`src/rtl/spi_frame_receiver_if.sv`:
```
// Bundle of SPI pins and decoded frame outputs for spi_frame_receiver.
// master = SPI master / frame consumer side, slave = the receiver itself.
interface spi_frame_receiver_if #(
    parameter int FRAME_BITS = 40
);
    logic                  sclk;
    logic                  mosi;
    logic                  cs_n;
    logic [FRAME_BITS-1:0] frame_data;
    logic [7:0]            a_val;
    logic [7:0]            b_val;
    logic [7:0]            acc_val;
    logic [3:0]            pc_val;
    logic [2:0]            state_val;
    logic                  frame_valid;
    logic                  frame_err;
    logic [15:0]           frame_count;
    logic                  busy;

    modport master (
        output sclk, mosi, cs_n,
        input  frame_data, a_val, b_val, acc_val, pc_val, state_val,
        input  frame_valid, frame_err, frame_count, busy
    );

    modport slave (
        input  sclk, mosi, cs_n,
        output frame_data, a_val, b_val, acc_val, pc_val, state_val,
        output frame_valid, frame_err, frame_count, busy
    );
endinterface

```
`src/rtl/spi_frame_receiver.sv`:
```
// Oversampling SPI slave that receives the SAP-1 40-bit status frame.
// Optional reserved-bit/state validation is enabled with SPI_RX_FORMAT_CHECK_EN.
module spi_frame_receiver #(
    parameter int FRAME_BITS     = 40,
    parameter bit SAMPLE_FALLING = 1'b1
) (
    input  logic                 clk,
    input  logic                 reset,
    spi_frame_receiver_if.slave  bus
);

    typedef enum logic [1:0] {
        IDLE  = 2'd0,
        SHIFT = 2'd1,
        DONE  = 2'd2
    } state_t;

    localparam logic [5:0] FRAME_BITS_W = 6'(FRAME_BITS);

`ifdef SPI_RX_FORMAT_CHECK_EN
    function automatic logic format_ok(input logic [3:0] rsv_hi,
                                       input logic [4:0] rsv_lo,
                                       input logic [2:0] st);
        format_ok = (rsv_hi == 4'd0) && (rsv_lo == 5'd0) && (st <= 3'd5);
    endfunction
`endif

    state_t                state_r, state_next_s;
    logic [2:0]            sclk_sync_r, cs_sync_r;
    logic [1:0]            mosi_sync_r;
    logic [1:0]            settle_r;
    logic [FRAME_BITS-1:0] shreg_r, frame_data_r;
    logic [5:0]            cnt_r;
    logic [15:0]           frame_count_r;
    logic                  frame_valid_r, frame_err_r, busy_r;
    logic                  sclk_edge_s, cs_fall_s, cs_rise_s, frame_ok_s;
    logic                  start_s, accept_s, reject_s, shift_en_s;

    // Input synchronizers; index 1 is the synced value, index 2 the previous one
    always_ff @(posedge clk or posedge reset) begin
        if (reset) begin
            sclk_sync_r <= 3'b000;
            cs_sync_r   <= 3'b111;
            mosi_sync_r <= 2'b00;
            settle_r    <= 2'd0;
        end else begin
            sclk_sync_r <= {sclk_sync_r[1:0], bus.sclk};
            cs_sync_r   <= {cs_sync_r[1:0], bus.cs_n};
            mosi_sync_r <= {mosi_sync_r[0], bus.mosi};
            if (settle_r != 2'd3) begin
                settle_r <= settle_r + 2'd1;
            end
        end
    end

    // A cs_n already low at reset release looks like a falling edge through the
    // reset-valued synchronizer; settle_r masks it so that frame is discarded.
    assign cs_fall_s   = (settle_r == 2'd3) & cs_sync_r[2] & ~cs_sync_r[1];
    assign cs_rise_s   = ~cs_sync_r[2] & cs_sync_r[1];
    assign sclk_edge_s = SAMPLE_FALLING ? (sclk_sync_r[2] & ~sclk_sync_r[1])
                                        : (~sclk_sync_r[2] & sclk_sync_r[1]);
    assign shift_en_s  = (state_r == SHIFT) & sclk_edge_s;

`ifdef SPI_RX_FORMAT_CHECK_EN
    assign frame_ok_s = (cnt_r >= FRAME_BITS_W) &&
                        format_ok(shreg_r[15:12], shreg_r[7:3], shreg_r[2:0]);
`else
    assign frame_ok_s = (cnt_r >= FRAME_BITS_W);
`endif

    // FSM state register
    always_ff @(posedge clk or posedge reset) begin
        if (reset) begin
            state_r <= IDLE;
        end else begin
            state_r <= state_next_s;
        end
    end

    // FSM next-state and frame resolution
    always_comb begin
        state_next_s = state_r;
        start_s      = 1'b0;
        accept_s     = 1'b0;
        reject_s     = 1'b0;
        case (state_r)
            IDLE: begin
                if (cs_fall_s) begin
                    state_next_s = SHIFT;
                    start_s      = 1'b1;
                end else begin
                    state_next_s = IDLE;
                end
            end
            SHIFT: begin
                if (cs_rise_s) begin
                    state_next_s = DONE;
                end else begin
                    state_next_s = SHIFT;
                end
            end
            DONE: begin
                if (frame_ok_s) begin
                    accept_s = 1'b1;
                end else begin
                    reject_s = 1'b1;
                end
                // A new frame starting during DONE goes straight back to SHIFT
                if (cs_fall_s) begin
                    state_next_s = SHIFT;
                    start_s      = 1'b1;
                end else begin
                    state_next_s = IDLE;
                end
            end
            default: begin
                state_next_s = IDLE;
            end
        endcase
    end

    // Shift register and saturating bit counter
    always_ff @(posedge clk or posedge reset) begin
        if (reset) begin
            shreg_r <= '0;
            cnt_r   <= 6'd0;
        end else if (start_s) begin
            shreg_r <= '0;
            cnt_r   <= 6'd0;
        end else if (shift_en_s) begin
            if (cnt_r < FRAME_BITS_W) begin
                shreg_r <= {shreg_r[FRAME_BITS-2:0], mosi_sync_r[1]};
            end
            if (cnt_r != 6'd63) begin
                cnt_r <= cnt_r + 6'd1;
            end
        end
    end

    // Registered frame outputs and strobes
    always_ff @(posedge clk or posedge reset) begin
        if (reset) begin
            frame_data_r  <= '0;
            frame_count_r <= 16'd0;
            frame_valid_r <= 1'b0;
            frame_err_r   <= 1'b0;
            busy_r        <= 1'b0;
        end else begin
            frame_valid_r <= accept_s;
            frame_err_r   <= reject_s;
            busy_r        <= (state_next_s == SHIFT);
            if (accept_s) begin
                frame_data_r  <= shreg_r;
                frame_count_r <= frame_count_r + 16'd1;
            end
        end
    end

    assign bus.frame_data  = frame_data_r;
    assign bus.a_val       = frame_data_r[39:32];
    assign bus.b_val       = frame_data_r[31:24];
    assign bus.acc_val     = frame_data_r[23:16];
    assign bus.pc_val      = frame_data_r[11:8];
    assign bus.state_val   = frame_data_r[2:0];
    assign bus.frame_valid = frame_valid_r;
    assign bus.frame_err   = frame_err_r;
    assign bus.frame_count = frame_count_r;
    assign bus.busy        = busy_r;

endmodule

```
`src/flat_wrapper.sv`:
```
// flat-port wrapper written by rule: the top's interface ports become plain ports
module spi_frame_receiver_flat 
#(
    parameter int FRAME_BITS     = 40,
    parameter bit SAMPLE_FALLING = 1'b1
)
  (clk, reset, bus_sclk, bus_mosi, bus_cs_n, bus_frame_data, bus_a_val, bus_b_val, bus_acc_val, bus_pc_val, bus_state_val, bus_frame_valid, bus_frame_err, bus_frame_count, bus_busy);
  spi_frame_receiver_if #(.FRAME_BITS(FRAME_BITS)) bus_i ();
  input  logic clk;
  input  logic reset;
  input wire logic [$bits(bus_i.sclk)-1:0] bus_sclk;
  input wire logic [$bits(bus_i.mosi)-1:0] bus_mosi;
  input wire logic [$bits(bus_i.cs_n)-1:0] bus_cs_n;
  output wire logic [$bits(bus_i.frame_data)-1:0] bus_frame_data;
  output wire logic [$bits(bus_i.a_val)-1:0] bus_a_val;
  output wire logic [$bits(bus_i.b_val)-1:0] bus_b_val;
  output wire logic [$bits(bus_i.acc_val)-1:0] bus_acc_val;
  output wire logic [$bits(bus_i.pc_val)-1:0] bus_pc_val;
  output wire logic [$bits(bus_i.state_val)-1:0] bus_state_val;
  output wire logic [$bits(bus_i.frame_valid)-1:0] bus_frame_valid;
  output wire logic [$bits(bus_i.frame_err)-1:0] bus_frame_err;
  output wire logic [$bits(bus_i.frame_count)-1:0] bus_frame_count;
  output wire logic [$bits(bus_i.busy)-1:0] bus_busy;
  assign bus_i.sclk = bus_sclk;
  assign bus_i.mosi = bus_mosi;
  assign bus_i.cs_n = bus_cs_n;
  assign bus_frame_data = bus_i.frame_data;
  assign bus_a_val = bus_i.a_val;
  assign bus_b_val = bus_i.b_val;
  assign bus_acc_val = bus_i.acc_val;
  assign bus_pc_val = bus_i.pc_val;
  assign bus_state_val = bus_i.state_val;
  assign bus_frame_valid = bus_i.frame_valid;
  assign bus_frame_err = bus_i.frame_err;
  assign bus_frame_count = bus_i.frame_count;
  assign bus_busy = bus_i.busy;
  spi_frame_receiver #(.FRAME_BITS(FRAME_BITS), .SAMPLE_FALLING(SAMPLE_FALLING)) u_core (.clk(clk), .reset(reset), .bus(bus_i));
endmodule
```
`config.mk`:
```
export PLATFORM = asap7
export DESIGN_NAME = spi_frame_receiver_flat
export DESIGN_NICKNAME = d
export VERILOG_FILES = /design/src/rtl/spi_frame_receiver_if.sv /design/src/rtl/spi_frame_receiver.sv /design/src/flat_wrapper.sv
export SDC_FILE = /design/constraint.sdc
export NUM_CORES = 1
export LEC_CHECK = 0
export ABC_CLOCK_PERIOD_IN_PS = 431
export BUFFER_PORTS_ARGS = -buffer_cell BUFx2_ASAP7_75t_R
export CAP_MARGIN = 20
export CORE_ASPECT_RATIO = 1.4
export CORE_UTILIZATION = 59
export CORNER = BC
export CTS_BUF_LIST = BUFx8_ASAP7_75t_R
export CTS_CLUSTER_SIZE = 24
export DETAILED_ROUTE_END_ITERATION = 6
export GPL_TIMING_DRIVEN = 0
export PLACE_DENSITY = 0.84
export SLEW_MARGIN = 40
export SYNTH_ARGS = -nofsm -noshare
export SYNTH_HDL_FRONTEND = slang
export SYNTH_SLANG_ARGS = --single-unit
```
`constraint.sdc`:
```
# times in ps, capacitances in fF
create_clock -name clk -period 431 [get_ports clk]
set_input_delay 21.55 -clock clk [delete_from_list [all_inputs] [get_ports clk]]
set_output_delay 21.55 -clock clk [all_outputs]
set_load 5 [all_outputs]
```
`asap7_excerpts/config.mk`:
```
# Excerpt of asap7/config.mk
# A value set with ?= is a default, which the design's own settings replace.
export DONT_USE_CELLS          = *x1p*_ASAP7* *xp*_ASAP7*
export DONT_USE_CELLS          += SDF* ICG*
export PLACE_DENSITY ?= 0.60
export MIN_ROUTING_LAYER       ?= M2
export MIN_CLK_ROUTING_LAYER   ?= M4
export MAX_ROUTING_LAYER       ?= M7
```
`asap7_excerpts/tech.lef`:
```
# Excerpt of asap7/lef/asap7_tech_1x_201209.lef
LAYER M1
  TYPE ROUTING ;
  DIRECTION VERTICAL ;
  PITCH 0.036 ;
  WIDTH 0.018 ;
END M1
LAYER M2
  TYPE ROUTING ;
  DIRECTION HORIZONTAL ;
  WIDTH 0.018 ;
  PITCH 0.045 0.036 ;
END M2
LAYER M3
  TYPE ROUTING ;
  DIRECTION VERTICAL ;
  PITCH 0.036 ;
  WIDTH 0.018 ;
END M3
LAYER M4
  TYPE ROUTING ;
  DIRECTION HORIZONTAL ;
  PITCH 0.048 ;
  WIDTH 0.024 ;
END M4
LAYER M5
  TYPE ROUTING ;
  DIRECTION VERTICAL ;
  PITCH 0.048 ;
  WIDTH 0.024 ;
END M5
LAYER M6
  TYPE ROUTING ;
  DIRECTION HORIZONTAL ;
  PITCH 0.064 ;
  WIDTH 0.032 ;
END M6
LAYER M7
  TYPE ROUTING ;
  DIRECTION VERTICAL ;
  PITCH 0.064 ;
  WIDTH 0.032 ;
  TYPE ROUTING ;
  DIRECTION VERTICAL ;
END M7
# Excerpt of asap7/lef/asap7sc7p5t_28_R_1x_220121a.lef
SITE asap7sc7p5t
  CLASS CORE ;
  SIZE 0.054 BY 0.270 ;
END asap7sc7p5t
```
`asap7_excerpts/setRC.tcl`:
```
# Excerpt of asap7/setRC.tcl
# Resistance in kohm and capacitance in fF, per um of wire. Final timing uses extracted values instead.
set_layer_rc -layer M2 -resistance 4.62311E-02 -capacitance 1.84542E-01
set_layer_rc -layer M3 -resistance 3.63251E-02 -capacitance 1.53955E-01
set_layer_rc -layer M4 -resistance 2.03083E-02 -capacitance 1.89434E-01
set_layer_rc -layer M5 -resistance 1.93005E-02 -capacitance 1.71593E-01
set_layer_rc -layer M6 -resistance 1.18619E-02 -capacitance 1.76146E-01
set_layer_rc -layer M7 -resistance 1.25311E-02 -capacitance 1.47030E-01
set_wire_rc -signal -resistance 3.23151E-02 -capacitance 1.73323E-01
set_wire_rc -clock -resistance 5.13971E-02 -capacitance 1.44549E-01
```
`asap7_excerpts/cells.lib`:
```
/* Parts of the Liberty data used for synthesis and timing (excerpt, values as in the source). It
   holds, for a selection of cell families, the type with the most total area after synthesis of run
   1. Some cells of the worst setup path after synthesis of run 1 are included. Some of that path's
   arcs have their delay table, with only the index points near the path's slews and loads. All
   files have the units and conditions of the first. Other cells, attributes and tables are omitted.
   */
/* asap7/lib/NLDM/asap7sc7p5t_AO_RVT_FF_nldm_211120.lib.gz */
library (asap7sc7p5t_AO_RVT_FF_nldm_211120) {
  delay_model : table_lookup;
  capacitive_load_unit (1,ff);
  leakage_power_unit : "1pW";
  time_unit : "1ps";
  voltage_unit : "1V";
  input_threshold_pct_fall : 50;
  input_threshold_pct_rise : 50;
  nom_temperature : 0;
  nom_voltage : 0.77;
  output_threshold_pct_fall : 50;
  output_threshold_pct_rise : 50;
  slew_lower_threshold_pct_fall : 10;
  slew_lower_threshold_pct_rise : 10;
  slew_upper_threshold_pct_fall : 90;
  slew_upper_threshold_pct_rise : 90;
  operating_conditions (PVT_0P77V_0C) {
    process : 1;
    temperature : 0;
    voltage : 0.77;
  }
  lu_table_template (delay_template_7x7_x1) {
    variable_1 : input_net_transition;
    variable_2 : total_output_net_capacitance;
  }
  cell (AO21x2_ASAP7_75t_R) {
    area : 0.10206;
    pin (Y) {
      direction : output;
      function : "(A1 * A2) + (B)";
      timing () {
        related_pin : "A1";
        timing_sense : positive_unate;
        timing_type : combinational;
        cell_fall (delay_template_7x7_x1) {
          index_1 ("5, 10, 20");
          index_2 ("2.88, 5.76");
          values ( \
            "19.9547, 24.0612", \
            "21.3542, 25.482", \
            "24.496, 28.6071" \
          );
        }
      }
    }
    pin (A1) {
      direction : input;
      capacitance : 0.619635;
    }
    pin (A2) {
      direction : input;
      capacitance : 0.635558;
    }
    pin (B) {
      direction : input;
      capacitance : 0.635811;
    }
  }
}
/* asap7/lib/NLDM/asap7sc7p5t_INVBUF_RVT_FF_nldm_220122.lib.gz */
library (asap7sc7p5t_INVBUF_RVT_FF_nldm_211120) {
  lu_table_template (delay_template_7x7_x1) {
    variable_1 : input_net_transition;
    variable_2 : total_output_net_capacitance;
  }
  cell (BUFx2_ASAP7_75t_R) {
    area : 0.0729;
    leakage_power () {
      value : 86.9786;
    }
    pin (Y) {
      direction : output;
      function : "A";
    }
    pin (A) {
      direction : input;
      capacitance : 0.577042;
    }
  }
  cell (BUFx6f_ASAP7_75t_R) {
    area : 0.1458;
    pin (Y) {
      direction : output;
      function : "A";
      timing () {
        related_pin : "A";
        timing_sense : positive_unate;
        timing_type : combinational;
        cell_fall (delay_template_7x7_x1) {
          index_1 ("5, 10, 20, 40, 80");
          index_2 ("2.88, 5.76, 11.52, 23.04");
          values ( \
            "11.6621, 13.293, 16.0337, 20.8956", \
            "13.3651, 14.9841, 17.745, 22.5971", \
            "16.4406, 18.0847, 20.795, 25.6444", \
            "20.8547, 22.59, 25.426, 30.38", \
            "27.0463, 28.9333, 31.9833, 37.1106" \
          );
        }
      }
    }
    pin (A) {
      direction : input;
      capacitance : 1.33316;
    }
  }
  cell (INVx1_ASAP7_75t_R) {
    area : 0.04374;
    leakage_power () {
      value : 32.6162;
    }
    pin (Y) {
      direction : output;
      function : "!A";
    }
    pin (A) {
      direction : input;
      capacitance : 0.683716;
    }
  }
}
/* asap7/lib/NLDM/asap7sc7p5t_OA_RVT_FF_nldm_211120.lib.gz */
library (asap7sc7p5t_OA_RVT_FF_nldm_211120) {
  cell (OA211x2_ASAP7_75t_R) {
    area : 0.11664;
    leakage_power () {
      value : 109.87;
    }
    pin (Y) {
      direction : output;
      function : "(A1 * B * C) + (A2 * B * C)";
    }
    pin (A1) {
      direction : input;
      capacitance : 0.541166;
    }
    pin (A2) {
      direction : input;
      capacitance : 0.570419;
    }
    pin (B) {
      direction : input;
      capacitance : 0.437017;
    }
    pin (C) {
      direction : input;
      capacitance : 0.447261;
    }
  }
}
/* asap7/lib/NLDM/asap7sc7p5t_SIMPLE_RVT_FF_nldm_211120.lib.gz */
library (asap7sc7p5t_SIMPLE_RVT_FF_nldm_250407) {
  lu_table_template (delay_template_7x7) {
    variable_1 : input_net_transition;
    variable_2 : total_output_net_capacitance;
  }
  cell (NAND2x1_ASAP7_75t_R) {
    area : 0.08748;
    cell_leakage_power : 73.0228;
    leakage_power () {
      value : 73.0228;
    }
    pin (Y) {
      direction : output;
      function : "(!A) + (!B)";
    }
    pin (A) {
      direction : input;
      capacitance : 1.07898;
    }
    pin (B) {
      direction : input;
      capacitance : 1.08055;
    }
  }
  cell (OR5x1_ASAP7_75t_R) {
    area : 0.11664;
    pin (Y) {
      direction : output;
      function : "(A) + (B) + (C) + (D) + (E)";
      timing () {
        related_pin : "D";
        timing_sense : positive_unate;
        timing_type : combinational;
        cell_fall (delay_template_7x7) {
          index_1 ("5, 10, 20");
          index_2 ("1.44, 2.88");
          values ( \
            "34.1902, 39.3472", \
            "35.1254, 40.2692", \
            "36.7786, 41.9195" \
          );
        }
      }
    }
    pin (A) {
      direction : input;
      capacitance : 0.56734;
    }
    pin (B) {
      direction : input;
      capacitance : 0.522478;
    }
    pin (C) {
      direction : input;
      capacitance : 0.520474;
    }
    pin (D) {
      direction : input;
      capacitance : 0.52088;
    }
    pin (E) {
      direction : input;
      capacitance : 0.561649;
    }
  }
  cell (XNOR2x1_ASAP7_75t_R) {
    area : 0.17496;
    pin (Y) {
      direction : output;
      function : "(A * B) + (!A * !B)";
      timing () {
        related_pin : "B";
        timing_sense : non_unate;
        timing_type : combinational;
        cell_rise (delay_template_7x7) {
          index_1 ("5, 10, 20");
          index_2 ("0.72, 1.44");
          values ( \
            "7.48955, 9.42992", \
            "8.69749, 10.626", \
            "10.4827, 12.7339" \
          );
        }
      }
    }
    pin (A) {
      direction : input;
      capacitance : 1.68122;
    }
    pin (B) {
      direction : input;
      capacitance : 1.69924;
    }
  }
}
/* asap7/lib/NLDM/asap7sc7p5t_SEQ_RVT_FF_nldm_220123.lib */
library (asap7sc7p5t_SEQ_RVT_FF_nldm_220123) {
  lu_table_template (delay_template_7x7) {
    variable_1 : input_net_transition;
    variable_2 : total_output_net_capacitance;
  }
  cell (DFFASRHQNx1_ASAP7_75t_R) {
    area : 0.37908;
    leakage_power () {
      value : 190.671;
    }
    pin (QN) {
      direction : output;
      function : "IQN";
      timing () {
        related_pin : "CLK";
        timing_sense : non_unate;
        timing_type : rising_edge;
        cell_fall (delay_template_7x7) {
          index_1 ("5, 10");
          index_2 ("0.72, 1.44, 2.88");
          values ( \
            "36.5224, 40.4407, 46.7566", \
            "38.0546, 41.9779, 48.2945" \
          );
        }
      }
    }
    pin (CLK) {
      direction : input;
      capacitance : 0.503152;
    }
    pin (D) {
      direction : input;
      capacitance : 0.623429;
    }
    pin (RESETN) {
      direction : input;
      capacitance : 0.802909;
    }
    pin (SETN) {
      direction : input;
      capacitance : 1.16446;
    }
    ff (IQN,IQNN) {
      clear : "!SETN";
      clocked_on : "CLK";
      next_state : "!D";
      preset : "!RESETN";
    }
  }
}
```
Cells and area after synthesis of run 1, for the excerpt's cell types
{ "synth_cell_usage": {"columns": ["cell", "n", "total_area_um2"], "rows": [
  ["DFFASRHQNx1", 116, 43.973],
  ["NAND2x1", 81, 7.086],
  ["INVx1", 116, 5.074],
  ["OA211x2", 42, 4.899],
  ["BUFx2", 53, 3.864],
  ["OR5x1", 6, 0.700],
  ["XNOR2x1", 4, 0.700],
  ["BUFx6f", 2, 0.292],
  ["AO21x2", 1, 0.102],
  ["other types (21)", 100, 10.745],
  ["total", 521, 77.434]
]} }

Worst setup path after synthesis of run 1, arc by arc
OpenSTA, ideal clock, no wires.
{ "synth_launch": {"path_kind": "register to register", "launch_clk_at_ps": 0.0} }
{ "synth_path_arcs": {"columns": ["cell", "pins", "edge_in_out", "input_transition_ps", "load_fF", "cell_delay_ps"], "rows": [
  ["DFFASRHQNx1", "CLK to QN", "rise to fall", 0.0, 1.33, 38.3],
  ["BUFx6f", "A to Y", "fall to fall", 18.3, 5.47, 17.4],
  ["AO21x2", "A1 to Y", "fall to fall", 8.4, 5.14, 24.1],
  ["OR5x1", "D to Y", "fall to fall", 17.4, 2.53, 40.2],
  ["BUFx6f", "A to Y", "fall to fall", 21.1, 7.96, 19.4],
  ["OR5x1", "D to Y", "fall to fall", 10.5, 1.70, 36.1],
  ["XNOR2x1", "B to Y", "fall to rise", 16.9, 0.62, 9.6]
]} }
{ "synth_capture": {"t_arrival_ps": 185.2, "required_time_ps": 415.4, "path_slack_ps": 230.2} }

==> reports/metrics.yaml, run 1 <==
firstDrtPassIters: 4
skew_ps: 3.28
fin_crit_sh_pct: 52.0
crit_required_ps: 463
routed_via_density: 5.90
seq_power_share_pct: 43.9
ys_ff_latch: 116
cell_internal_pwr_uw: 637
holdCritPathClass: "in -> async"
core_area_um2: 127
synth.top_cell.area_share_pct: 56.8
clk_latency_ps: 47
antenna_cells: 0
crit_path_start_kind: "flop"
grt_pass1_vias: 4946
hpwl_um: 1040
yosys_warnings: 1
gp_congestion: 0.542
drv_cap: 0
die_area_um2: 182
cts_setup_buffers: 0
drt-total-wl_um: 1370
post-place-cells: 831
cts_max_level: 4
post-route-min-period_ps: 224
ir_drop_uv: 3190
final_area_um2: 98.2
cts-resized-gates: 0
cp_max_fo: 10
synthCells: 521
ys_top_cells_by_area: "DFFASRHQNx1 (57%), NAND2x1 (9.2%), INVx1 (6.6%)"
clock_path_buffers: 2
p_switching_uw: 291
worstPathArrival_ps: 256
powerDensity_nw_per_um2: 9440
grt_max_degree: 37
cts_sinks: 116
syn2layout_area_growth_pct: 26.8
io-pin-count: 95
start_util_pct: 60.9
final-setup-viol-count: 0
cts-root-buf: "BUFx8"
final_cell_count_no_fill: 873
ys_seq_area_share_pct: 56.8
final_max_slew_viol_count: 0
tightest_slew_ps: 50.2
num_vias: 5150
drc: 0
grt.overflow.total: 0
drive_gt1_share_pct: 38.3
comb_power_share_pct: 15.4
ant_nets: 0
grt_setup_unrepaired: "false"
grtUsageTotal_pct: 9.66
pwr-share-clk_pct: 40.7
grt_pass1_wl_um: 2290
switching_share_pct: 31.3
wl_per_cell_um: 1.57
status: "complete, no violations"
drt_iter0_markers: 70
tns_ps: 0
synth_top_area_cell: "DFFASRHQNx1"
cts_buffers: 17
io_buffers: 94
place_area_um2: 93.2
clk_pin_slew_ps: 12
maxSlewHeadroom_pct: 84.3
cp-end-kind: "flop"
cts_tree: "built"
hold_viol: 0
synth.avg_cell_area_um2: 0.149
p_leak_nw: 51.7
hold_ws_ps: 6.30
yosys.cell_types.count: 30
num_rows: 49
die_w_um: 11.7
layout.nets: 768
critPathKind: "reg -> reg"
die_y_um: 15.6
max_freq_mhz: 4460
syn_area_um2: 77.4
-- area by class of cell --
| cell class | instances | area, um2 |
|---|---|---|
| flip-flops and latches | 116 | 44.0 |
| fillers | 625 | 29.0 |
| tie cells | 116 | 5.07 |
| inverters | 117 | 5.16 |
| plain buffers | 55 | 4.16 |
| multi-input cells | 232 | 24.1 |
| well taps | 98 | 2.86 |
| clock inverters | 11 | 0.744 |
| repair buffers | 108 | 8.62 |
| clock buffers | 20 | 3.50 |
-- worst max-delay path, stage by stage (launching register included) --
cell and delay (ps):
DFFASRHQNx1 44, BUFx6f 17, AO21x2 24, AND5x2 37, BUFx2 30, BUFx2 29
OA211x2 24
-- power by group through the flow --
stage               Combinational (mW)  Sequential, mW  Clock, mW
floorplan                        0.122           0.407          0
global placement                 0.131           0.413          0
detailed placement               0.138           0.413          0
CTS                              0.142           0.407      0.382
global route                     0.150           0.411      0.392
finish                           0.143           0.407      0.377
-- metrics by stage --
| step | util, % | total power, mW | setup WS (ps) |
|---|---|---|---|
| floorplan | - | 0.529 | 105 |
| global placement | 72.5 | 0.544 | 28.6 |
| detailed placement | 73.3 | 0.551 | 215 |
| CTS | 77.2 | 0.931 | 210 |
| global route | 77.2 | 0.954 | 202 |
| finish | 77.2 | 0.927 | 207 |
-- layout by cell type (no fill, tap or decap), types with 2 or more instances in the layout --
master       count
AND2x2           3
AND3x1           5
AND4x1           4
AND5x1           2
AO21x1           4
AOI21x1          2
BUFx16f          3
BUFx2          158
BUFx6f           2
BUFx8           20
DFFASRHQNx1    116
INVx1          117
INVx2            4
INVx3            5
NAND2x1         81
OA211x2         42
OA21x2          40
OAI21x1          3
OR2x2            3
OR3x1            9
OR4x1            6
OR4x2            2
OR5x1            6
TIEHIx1        116
XNOR2x1          4
XNOR2x2          9
-- path summary, 6_finish.rpt --
path | from | end | slack (ps) | cells after the start
min in group clk | bus_mosi | u_core.mosi_sync_r[0]$_DFF_PP0_ | 10 | 4
max reg2reg | u_core.cnt_r[3]$_DFFE_PP0P_ | u_core.shreg_r[4]$_DFFE_PP0P_ | 207 | 6
min | reset | u_core.bus.frame_data[19]$_DFFE_PP0P_ | 6 | 4
min reg2reg | u_core.sclk_sync_r[0]$_DFF_PP0_ | u_core.sclk_sync_r[1]$_DFF_PP0_ | 31 | 1
max | u_core.cnt_r[3]$_DFFE_PP0P_ | u_core.shreg_r[4]$_DFFE_PP0P_ | 207 | 6
max in group asynchronous | reset | u_core.cs_sync_r[0]$_DFF_PP1_ | 333 | 6
-- flip-flops by register name (all words and copies together), names as in the netlist --
register	flops
u_core.sclk_sync_r	3
u_core.bus.frame_data	40
u_core.cs_sync_r	3
u_core.settle_r	2
u_core.shreg_r	40
u_core.state_r	2
u_core.bus.frame_err	1
u_core.cnt_r	6
u_core.bus.frame_valid	1
u_core.mosi_sync_r	2
u_core.bus.frame_count	16
-- cells by family after synthesis --
group	count (synthesis)	share of synthesized area, %
AOI/OAI and AO/OA	93	13.2
xor gates and xnor gates	13	2.77
buffers and inverters	172	12.0
DFF	116	56.8
other	1	0.0565
and+or+nand+nor	126	15.2
-- synth_stat cells (all sizes together) --
master     instances
AND2               3
AND3               5
AND4               4
AND5               3
AO21               5
AOI21              2
AOI211             1
BUF               55
DFFASRHQN        116
INV              117
NAND2             81
NOR2               1
NOR3               1
OA21              40
OA211             42
OAI21              3
OR2                3
OR3               11
OR4                8
OR5                6
TIEHI              1
XNOR2             13
-- routing by layer --
| metal | GRT usage [%] | share of wire, % | wire [um] |
|---|---|---|---|
| M2 | 19.6 | 33 | 451 |
| M3 | 20.6 | 54 | 734 |
| M4 | 3.58 | 9.4 | 129 |
| M5 | 3.47 | 3.9 | 54 |
| M6 | 0 | 0 | 0 |
| M7 | 0 | 0 | 0 |
-- timing repair --
| item | CTS | global route |
|---|---|---|
| hold buffers | 11 | 0 |
| endpoints found under the hold margin | 21 | 0 |
| endpoints found under the setup margin | 0 | 0 |
Note: power is estimated with default switching activity, not from simulation.
==> run 2, diff against run 1 <==
- ABC_CLOCK_PERIOD_IN_PS: 431 -> 184
- CORE_UTILIZATION: 59 -> 53
- PLACE_DENSITY: 0.84 -> 0.8
- clock period: 431 -> 184 ps (I/O delays scaled with it)
==> run 2 against run 1 <==
Against the previous run:
- the run now ends with setup timing unresolved
- utilization is 1.5 points lower
- via count up 7.3%
- hold slack better by 1.7 ps
- critical path depth fell by 1
- register-to-register slack got worse by 220 ps
- largest cell class unchanged
- highest routed layer unchanged
==> reports/metrics.yaml, run 2 (synthesized netlist as in run 1, its figures left out) <==
skew_ps: 3.98  # +0.702 ps
cts_sinks: 116  # unchanged
m4_usage_pct: 2.84  # -0.74 points
final_max_slew_viol_count: 0  # unchanged
num_rows: 52  # +6.1%
reg2regPathDepth: 5  # -1
clock_path_buffers: 2  # unchanged
syn2layout_area_growth_pct: 39.4
mostFrequentLayoutCells: "BUFx2 (144), INVx1 (118), DFFASRHQNx1 (116), TIEHIx1 (116), NAND2x1 (64)"
start_util_pct: 54.3  # -6.6 points
post-route-min-period_ps: 198  # -26.1 ps
grtUsageTotal_pct: 9.56  # -0.11 points
violations: "setup timing"
worstPathArrival_ps: 229  # -26 ps
io-pin-count: 95  # unchanged
hold_path_startpoint: "bus_cs_n"
grt_setup_unrepaired: "true"
cts_tree: "built"
hold_depth: 5
use_m2_pct: 18.4  # -1.2 points
critPathKind: "reg -> reg"
die_y_um: 16.3  # +4.8%
cts-root-buf: "BUFx8"
grt.overflow.total: 0  # unchanged
cp_max_fo: 5  # -5
status: "complete, but fails checks"
drv_cap: 0  # unchanged
ir_drop_uv: 9030  # +180%
max_freq_mhz: 5050  # +13%
gr-usage-m3_pct: 21.9  # +1.3 points
holdCritPathClass: "in -> reg"
core_area_um2: 143  # +12%
fin_crit_sh_pct: 108  # +56 points
p_total_mw: 2.22  # +140%
wl_per_cell_um: 1.66  # +5.6%
grt_max_degree: 35  # -5.4%
busiest_layer: "M3"
final_util_pct: 75.7  # -1.5 points
io_buffers: 94  # unchanged
clk_latency_ps: 48  # about the same
gp_congestion: 0.559  # +3.1%
crit_required_ps: 216  # -247 ps
grt_pass1_vias: 5362  # +8.4%
final-setup-viol-count: 94  # +94
firstDrtPassIters: 4  # unchanged
num_vias: 5527  # +7.3%
maxSlewHeadroom_pct: 75.0  # -9.3 points
n_fill_cell: 638  # +2.1%
layout.nets: 818  # +6.5%
final_common_cell: "BUFx2"
r2r-start: "u_core.cnt_r[4]$_DFFE_PP0P_"
reg2reg_slack_ps: -14  # -221 ps
tightest_slew_ps: 79.8  # +29.6 ps
hold_viol: 0  # unchanged
drive_gt1_share_pct: 44.3  # +6.0 points
cts_max_level: 4  # unchanged
grt_pass1_wl_um: 2480  # +8.2%
drt_iter0_markers: 152  # +120%
cts_buffers: 17  # unchanged
die_w_um: 12.2  # +4.6%
crit_path_start_kind: "flop"
fin_ws_ps: -13.9  # -221 ps
worstSetupStartpoint: "u_core.cnt_r[4]$_DFFE_PP0P_"
die_area_um2: 199  # +9.6%
hpwl_um: 1030  # -0.44%
cp-end-kind: "flop"
clk_pin_slew_ps: 11  # about the same
drc: 0  # unchanged
powerDensity_nw_per_um2: 20500  # +120%
ant_nets: 0  # unchanged
antenna_cells: 0  # unchanged
drt-total-wl_um: 1540  # +12%
p_leak_nw: 65.9  # +27%
routed_via_density: 5.94  # +0.74%
==> run 2: layout make-up <==
| cell class | instances | area [um2] | share of cell area [%] |
|---|---|---|---|
| Tap cell | 104 | 3.03 | 2.81 |
| Tie cell | 116 | 5.07 | 4.70 |
| Multi-Input combinational cell | 232 | 25.3 | 23.4 |
| Sequential cell | 116 | 44.0 | 40.7 |
| Clock inverter | 14 | 0.860 | 0.797 |
| Inverter | 117 | 5.19 | 4.81 |
| Clock buffer | 18 | 3.15 | 2.92 |
| Buffer | 54 | 6.88 | 6.37 |
| Timing Repair Buffer | 159 | 14.5 | 13.5 |
==> run 2: path summary, 6_finish.rpt <==
kind	end
setup / recovery	u_core.bus.frame_count[11]$_DFFE_PP0P_
hold / removal	u_core.cs_sync_r[0]$_DFF_PP1_
setup reg to reg	u_core.bus.frame_count[11]$_DFFE_PP0P_
hold reg to reg	u_core.sclk_sync_r[1]$_DFF_PP0_
max in group asynchronous	u_core.cs_sync_r[1]$_DFF_PP1_
min in group asynchronous	u_core.bus.frame_data[32]$_DFFE_PP0P_
==> run 2: timing repair <==
| item | in CTS | in global routing |
|---|---|---|
| gates resized for setup | 95 | 19 |
| setup buffers | 18 | 15 |
| setup endpoints to repair | 92 | 98 |
| cloned | 12 | 2 |
| hold buffers | 15 | 1 |
| pin swaps | 19 | 11 |
| endpoints found under the hold margin | 49 | 6 |
==> run 2: report_power, final <==
group | switching, mW | internal, mW | leakage (nW) | total [mW]
logic | 0.182 | 0.217 | 50.4 | 0.400
clock network | 0.379 | 0.465 | 3.25 | 0.844
registers | 0.162 | 0.812 | 12.2 | 0.974
total | 0.723 | 1.49 | 65.9 | 2.22
==> run 2: critical path, cell delays in order, from the launching register on <==
cell         delay, ps
DFFASRHQNx1         43
AO21x2              25
OR5x1               46
BUFx6f              20
OR5x1               36
XNOR2x1             10
==> run 2: metrics by stage <==
| step | hold slack [ps] | cell area, um2 | setup TNS (ps) | std cells | worst slack, ps |
|---|---|---|---|---|---|
| after global routing | 7.22 | 108 | -817 | 930 | -17.1 |
| after global placement | 10.4 | 92.6 | -960 | 834 | -28.5 |
| after detailed placement | 10.3 | 93.6 | -945 | 837 | -31.1 |
| final | 7.99 | 108 | -389 | 930 | -13.9 |
| after CTS | 0.992 | 106 | -961 | 914 | -21.1 |
| after floorplan | -0.772 | 82.7 | -82.6 | 636 | -16.6 |
==> run 2: per-layer routing <==
metal	vias up	routed length (um)
M3	362	862
M7	-	0
M4	84	134
M5	0	60
M2	3013	483
M1	2068	-
M6	0	0
==> run 3, diff against run 2 <==
- ABC_AREA: default -> 1
==> run 3 against run 2 <==
Against the previous run:
- the run now ends clean
- utilization is 4.1 points lower
- largest cell class unchanged
- cell area is 8.7% lower
- sequential power down 39%
==> reports/metrics.yaml, run 3 <==
status: "complete, no violations"
final_cell_count_no_fill: 844  # -9.2%
grtUsageTotal_pct: 8.60  # -0.96 points
hold_depth: 5  # unchanged
drive_gt1_share_pct: 33.3  # -11 points
die_y_um: 16.1  # -1.4%
ir_drop_uv: 8450  # -6.4%
wl_per_cell_um: 1.54  # -7.0%
final_max_slew_viol_count: 0  # unchanged
worst_path_largest_cell_delay_ps: 53  # +7 ps
post-place-cells: 774  # -7.5%
synth.avg_cell_area_um2: 0.163  # +9.4%
max_freq_mhz: 5440  # +7.7%
p_total_mw: 1.77  # -20%
cpMaxStageDelayCell: "DFFASRHQNx1"
pwr-share-clk_pct: 55.2  # +17 points
clk_latency_ps: 46  # about the same
grt.overflow.total: 0  # unchanged
async_reset_ff_share_pct: 100  # unchanged
powerDensity_nw_per_um2: 17900  # -13%
reg2reg_to: "u_core.bus.frame_count[11]$_DFFE_PP0P_"
grt_pass1_vias: 4581  # -15%
holdCritPathClass: "in -> reg"
crit_required_ps: 216  # about the same
p_switching_uw: 522  # -28%
ys_seq_area_share_pct: 58.6  # +1.9 points
synth.most_common_cell: "DFFASRHQNx1"
grt_max_degree: 51  # +46%
worstPathArrival_ps: 216  # -14 ps
maxSlewHeadroom_pct: 78.5  # +3.4 points
cp-end-kind: "flop"
grt_pass1_wl_um: 2190  # -12%
drt_iter0_markers: 101  # -34%
fin_crit_sh_pct: 99.9  # -7.7 points
final_common_cell: "BUFx2"
switching_share_pct: 29.5  # -3.1 points
r2r-start: "u_core.state_r[0]$_DFF_PP0_"
antenna_cells: 0  # unchanged
hold_viol: 0  # unchanged
drv_cap: 0  # unchanged
skew_ps: 3.08  # -0.893 ps
syn_area_um2: 75.0  # -3.2%
cp_common_cell: "NOR2x2"
reg2regPathDepth: 6  # +1
grt_setup_unrepaired: "true"
cts_sinks: 116  # unchanged
synth.top_cell.area_share_pct: 58.6  # +1.9 points
layout.nets: 735  # -10%
ant_nets: 0  # unchanged
critical_path.cell_chain: "INVx2, NOR2x2, NAND2x2, NOR2x2, NAND3x1, XOR2x2"
core_area_um2: 138  # -3.5%
die_w_um: 12.1  # -1.3%
comb_power_share_pct: 11.3  # -6.7 points
seq_power_share_pct: 33.5  # -10 points
cell_internal_pwr_mw: 1.25  # -17%
holdPathEnd: "u_core.cs_sync_r[0]$_DFF_PP1_"
hpwl_um: 981  # -4.9%
final_util_pct: 71.7  # -4.1 points
critPathKind: "reg -> reg"
ys_top_cells_by_area: "DFFASRHQNx1 (59%), OAI22x1 (7.4%), NOR2x1 (7.0%)"
cts_max_level: 4  # unchanged
clock_path_buffers: 2  # unchanged
hold_ws_ps: 8.87  # +0.882 ps
firstDrtPassIters: 4  # unchanged
synth_flop_cell: "DFFASRHQNx1"
die_area_um2: 194  # -2.7%
hold_path_startpoint: "bus_cs_n"
num_rows: 51  # -1.9%
ys_ff_latch: 116  # unchanged
clk_pin_slew_ps: 12  # about the same
drc: 0  # unchanged
crit_path_start_kind: "flop"
start_util_pct: 54.5  # +0.18 points
syn2layout_area_growth_pct: 31.5
drt-total-wl_um: 1300  # -16%
final-setup-viol-count: 0  # -100%
synth_top_area_cell: "DFFASRHQNx1"
yosys_warnings: 1  # unchanged
io-pin-count: 95  # unchanged
tns_ps: 0  # +389 ps
gp_congestion: 0.524  # -6.2%
post-route-min-period_ps: 184  # -14.1 ps
reg2reg_slack_ps: 0.2  # +14 ps
cts_tree: "built"
mostFrequentLayoutCells: "BUFx2 (147), DFFASRHQNx1 (116), TIEHIx1 (116)"
io_buffers: 94  # unchanged
cts_buffers: 17  # unchanged
cts-root-buf: "BUFx8"
cp_max_fo: 7  # +2
routed_via_density: 5.66  # -4.7%
yosys.cell_types.count: 25  # -17%
synthCells: 461  # -12%
tightest_slew_ps: 68.8  # -11.0 ps
num_vias: 4780  # -14%
p_leak_nw: 46.8  # -29%
netlist_top_cells_count: "DFFASRHQNx1 (116), INVx1 (77), NOR2x1 (60), AO21x1 (44), BUFx2 (40)"
run 3: cell types whose count changed in the layout (fill, tap and decap cells not counted), sizes merged, moves of 6 or more:
cell   previous run  this run
NAND2            81        20
AO21              5        44
INV             131        88
OAI22             0        38
OR5               6         0
OA21             40         1
BUF             231       207
OR4               8         0
OR3              11         1
XNOR2            13         0
XOR2              0        13
NOR2              1        64
OA211            42         0
run 3: area by class of cell:
cell class	count	area, um2
sequential	116	44.0
fill	660	39.0
multi-input combinational	215	23.4
timing repair buffer	135	10.7
tie	116	5.07
clock buffer	24	4.20
buffer	48	4.04
inverter	81	3.66
tap	102	2.97
clock inverter	7	0.539
run 3: worst max-delay path by stage:
stage                                              to                        start  slack [ps]  cells past startpoint
2_1_floorplan   u_core.bus.frame_count[0]$_DFFE_PP0P_  u_core.state_r[0]$_DFF_PP0_           2                      6
3_3_place_gp            u_core.cs_sync_r[2]$_DFF_PP1_                        reset         -23                      2
3_5_place_dp    u_core.bus.frame_count[0]$_DFFE_PP0P_  u_core.cnt_r[4]$_DFFE_PP0P_         -10                      5
4_1_cts                 u_core.shreg_r[7]$_DFFE_PP0P_  u_core.state_r[0]$_DFF_PP0_         0.9                      8
5_1_grt        u_core.bus.frame_count[11]$_DFFE_PP0P_  u_core.state_r[0]$_DFF_PP0_          -8                      6
6_report       u_core.bus.frame_count[11]$_DFFE_PP0P_  u_core.state_r[0]$_DFF_PP0_         0.2                      6
run 3: cells by family after synthesis:
family | count (synthesis) | synth area share [%]
xor+xnor | 13 | 2.78
buf+inv | 129 | 10.1
simple gates | 105 | 13.6
flops | 116 | 58.6
other cells | 1 | 0.0583
compound gates | 97 | 14.8
run 3: metrics by stage:
step / instance area (um2) / setup slack (ps)
2_1_floorplan: 80.0 / 1.53
3_3_place_gp: 89.9 / -23.2
3_5_place_dp: 90.5 / -9.74
4_1_cts: 97.3 / 0.877
5_1_grt: 98.6 / -8.32
6_report: 98.6 / 0.192
run 3: routing by layer:
layer	track usage, %	up-vias	wire, um
M4	2.87	67	97
M1	-	1835	-
M6	0	0	0
M7	0	-	0
M5	2.96	0	49
M2	17.9	2627	440
M3	18.4	251	712
run 3: worst max-delay path, delay by kind of cell (launching register included):
family | cells | cell delay (ps)
XOR/XNOR | 1 | 27
buffers and inverters | 1 | 14
flip-flops | 1 | 53
AND/OR/NAND/NOR | 4 | 72
run 3: power by group through the flow:
stage / clock network (mW) / logic (mW) / registers, mW
after CTS: 0.983 / 0.183 / 0.592
after detailed placement: 0 / 0.172 / 0.605
after floorplan: 0 / 0.149 / 0.603
after global placement: 0 / 0.163 / 0.605
after global routing: 1.01 / 0.210 / 0.593
final: 0.976 / 0.200 / 0.592
run 3: timing repair:
action                                  4_1_cts  5_1_grt
endpoints found under the setup margin       57       60
gates resized for setup                       1        4
hold buffers                                 16        0
pin swaps                                     2        7
hold endpoints to repair                     33        0
setup buffers                                10       13
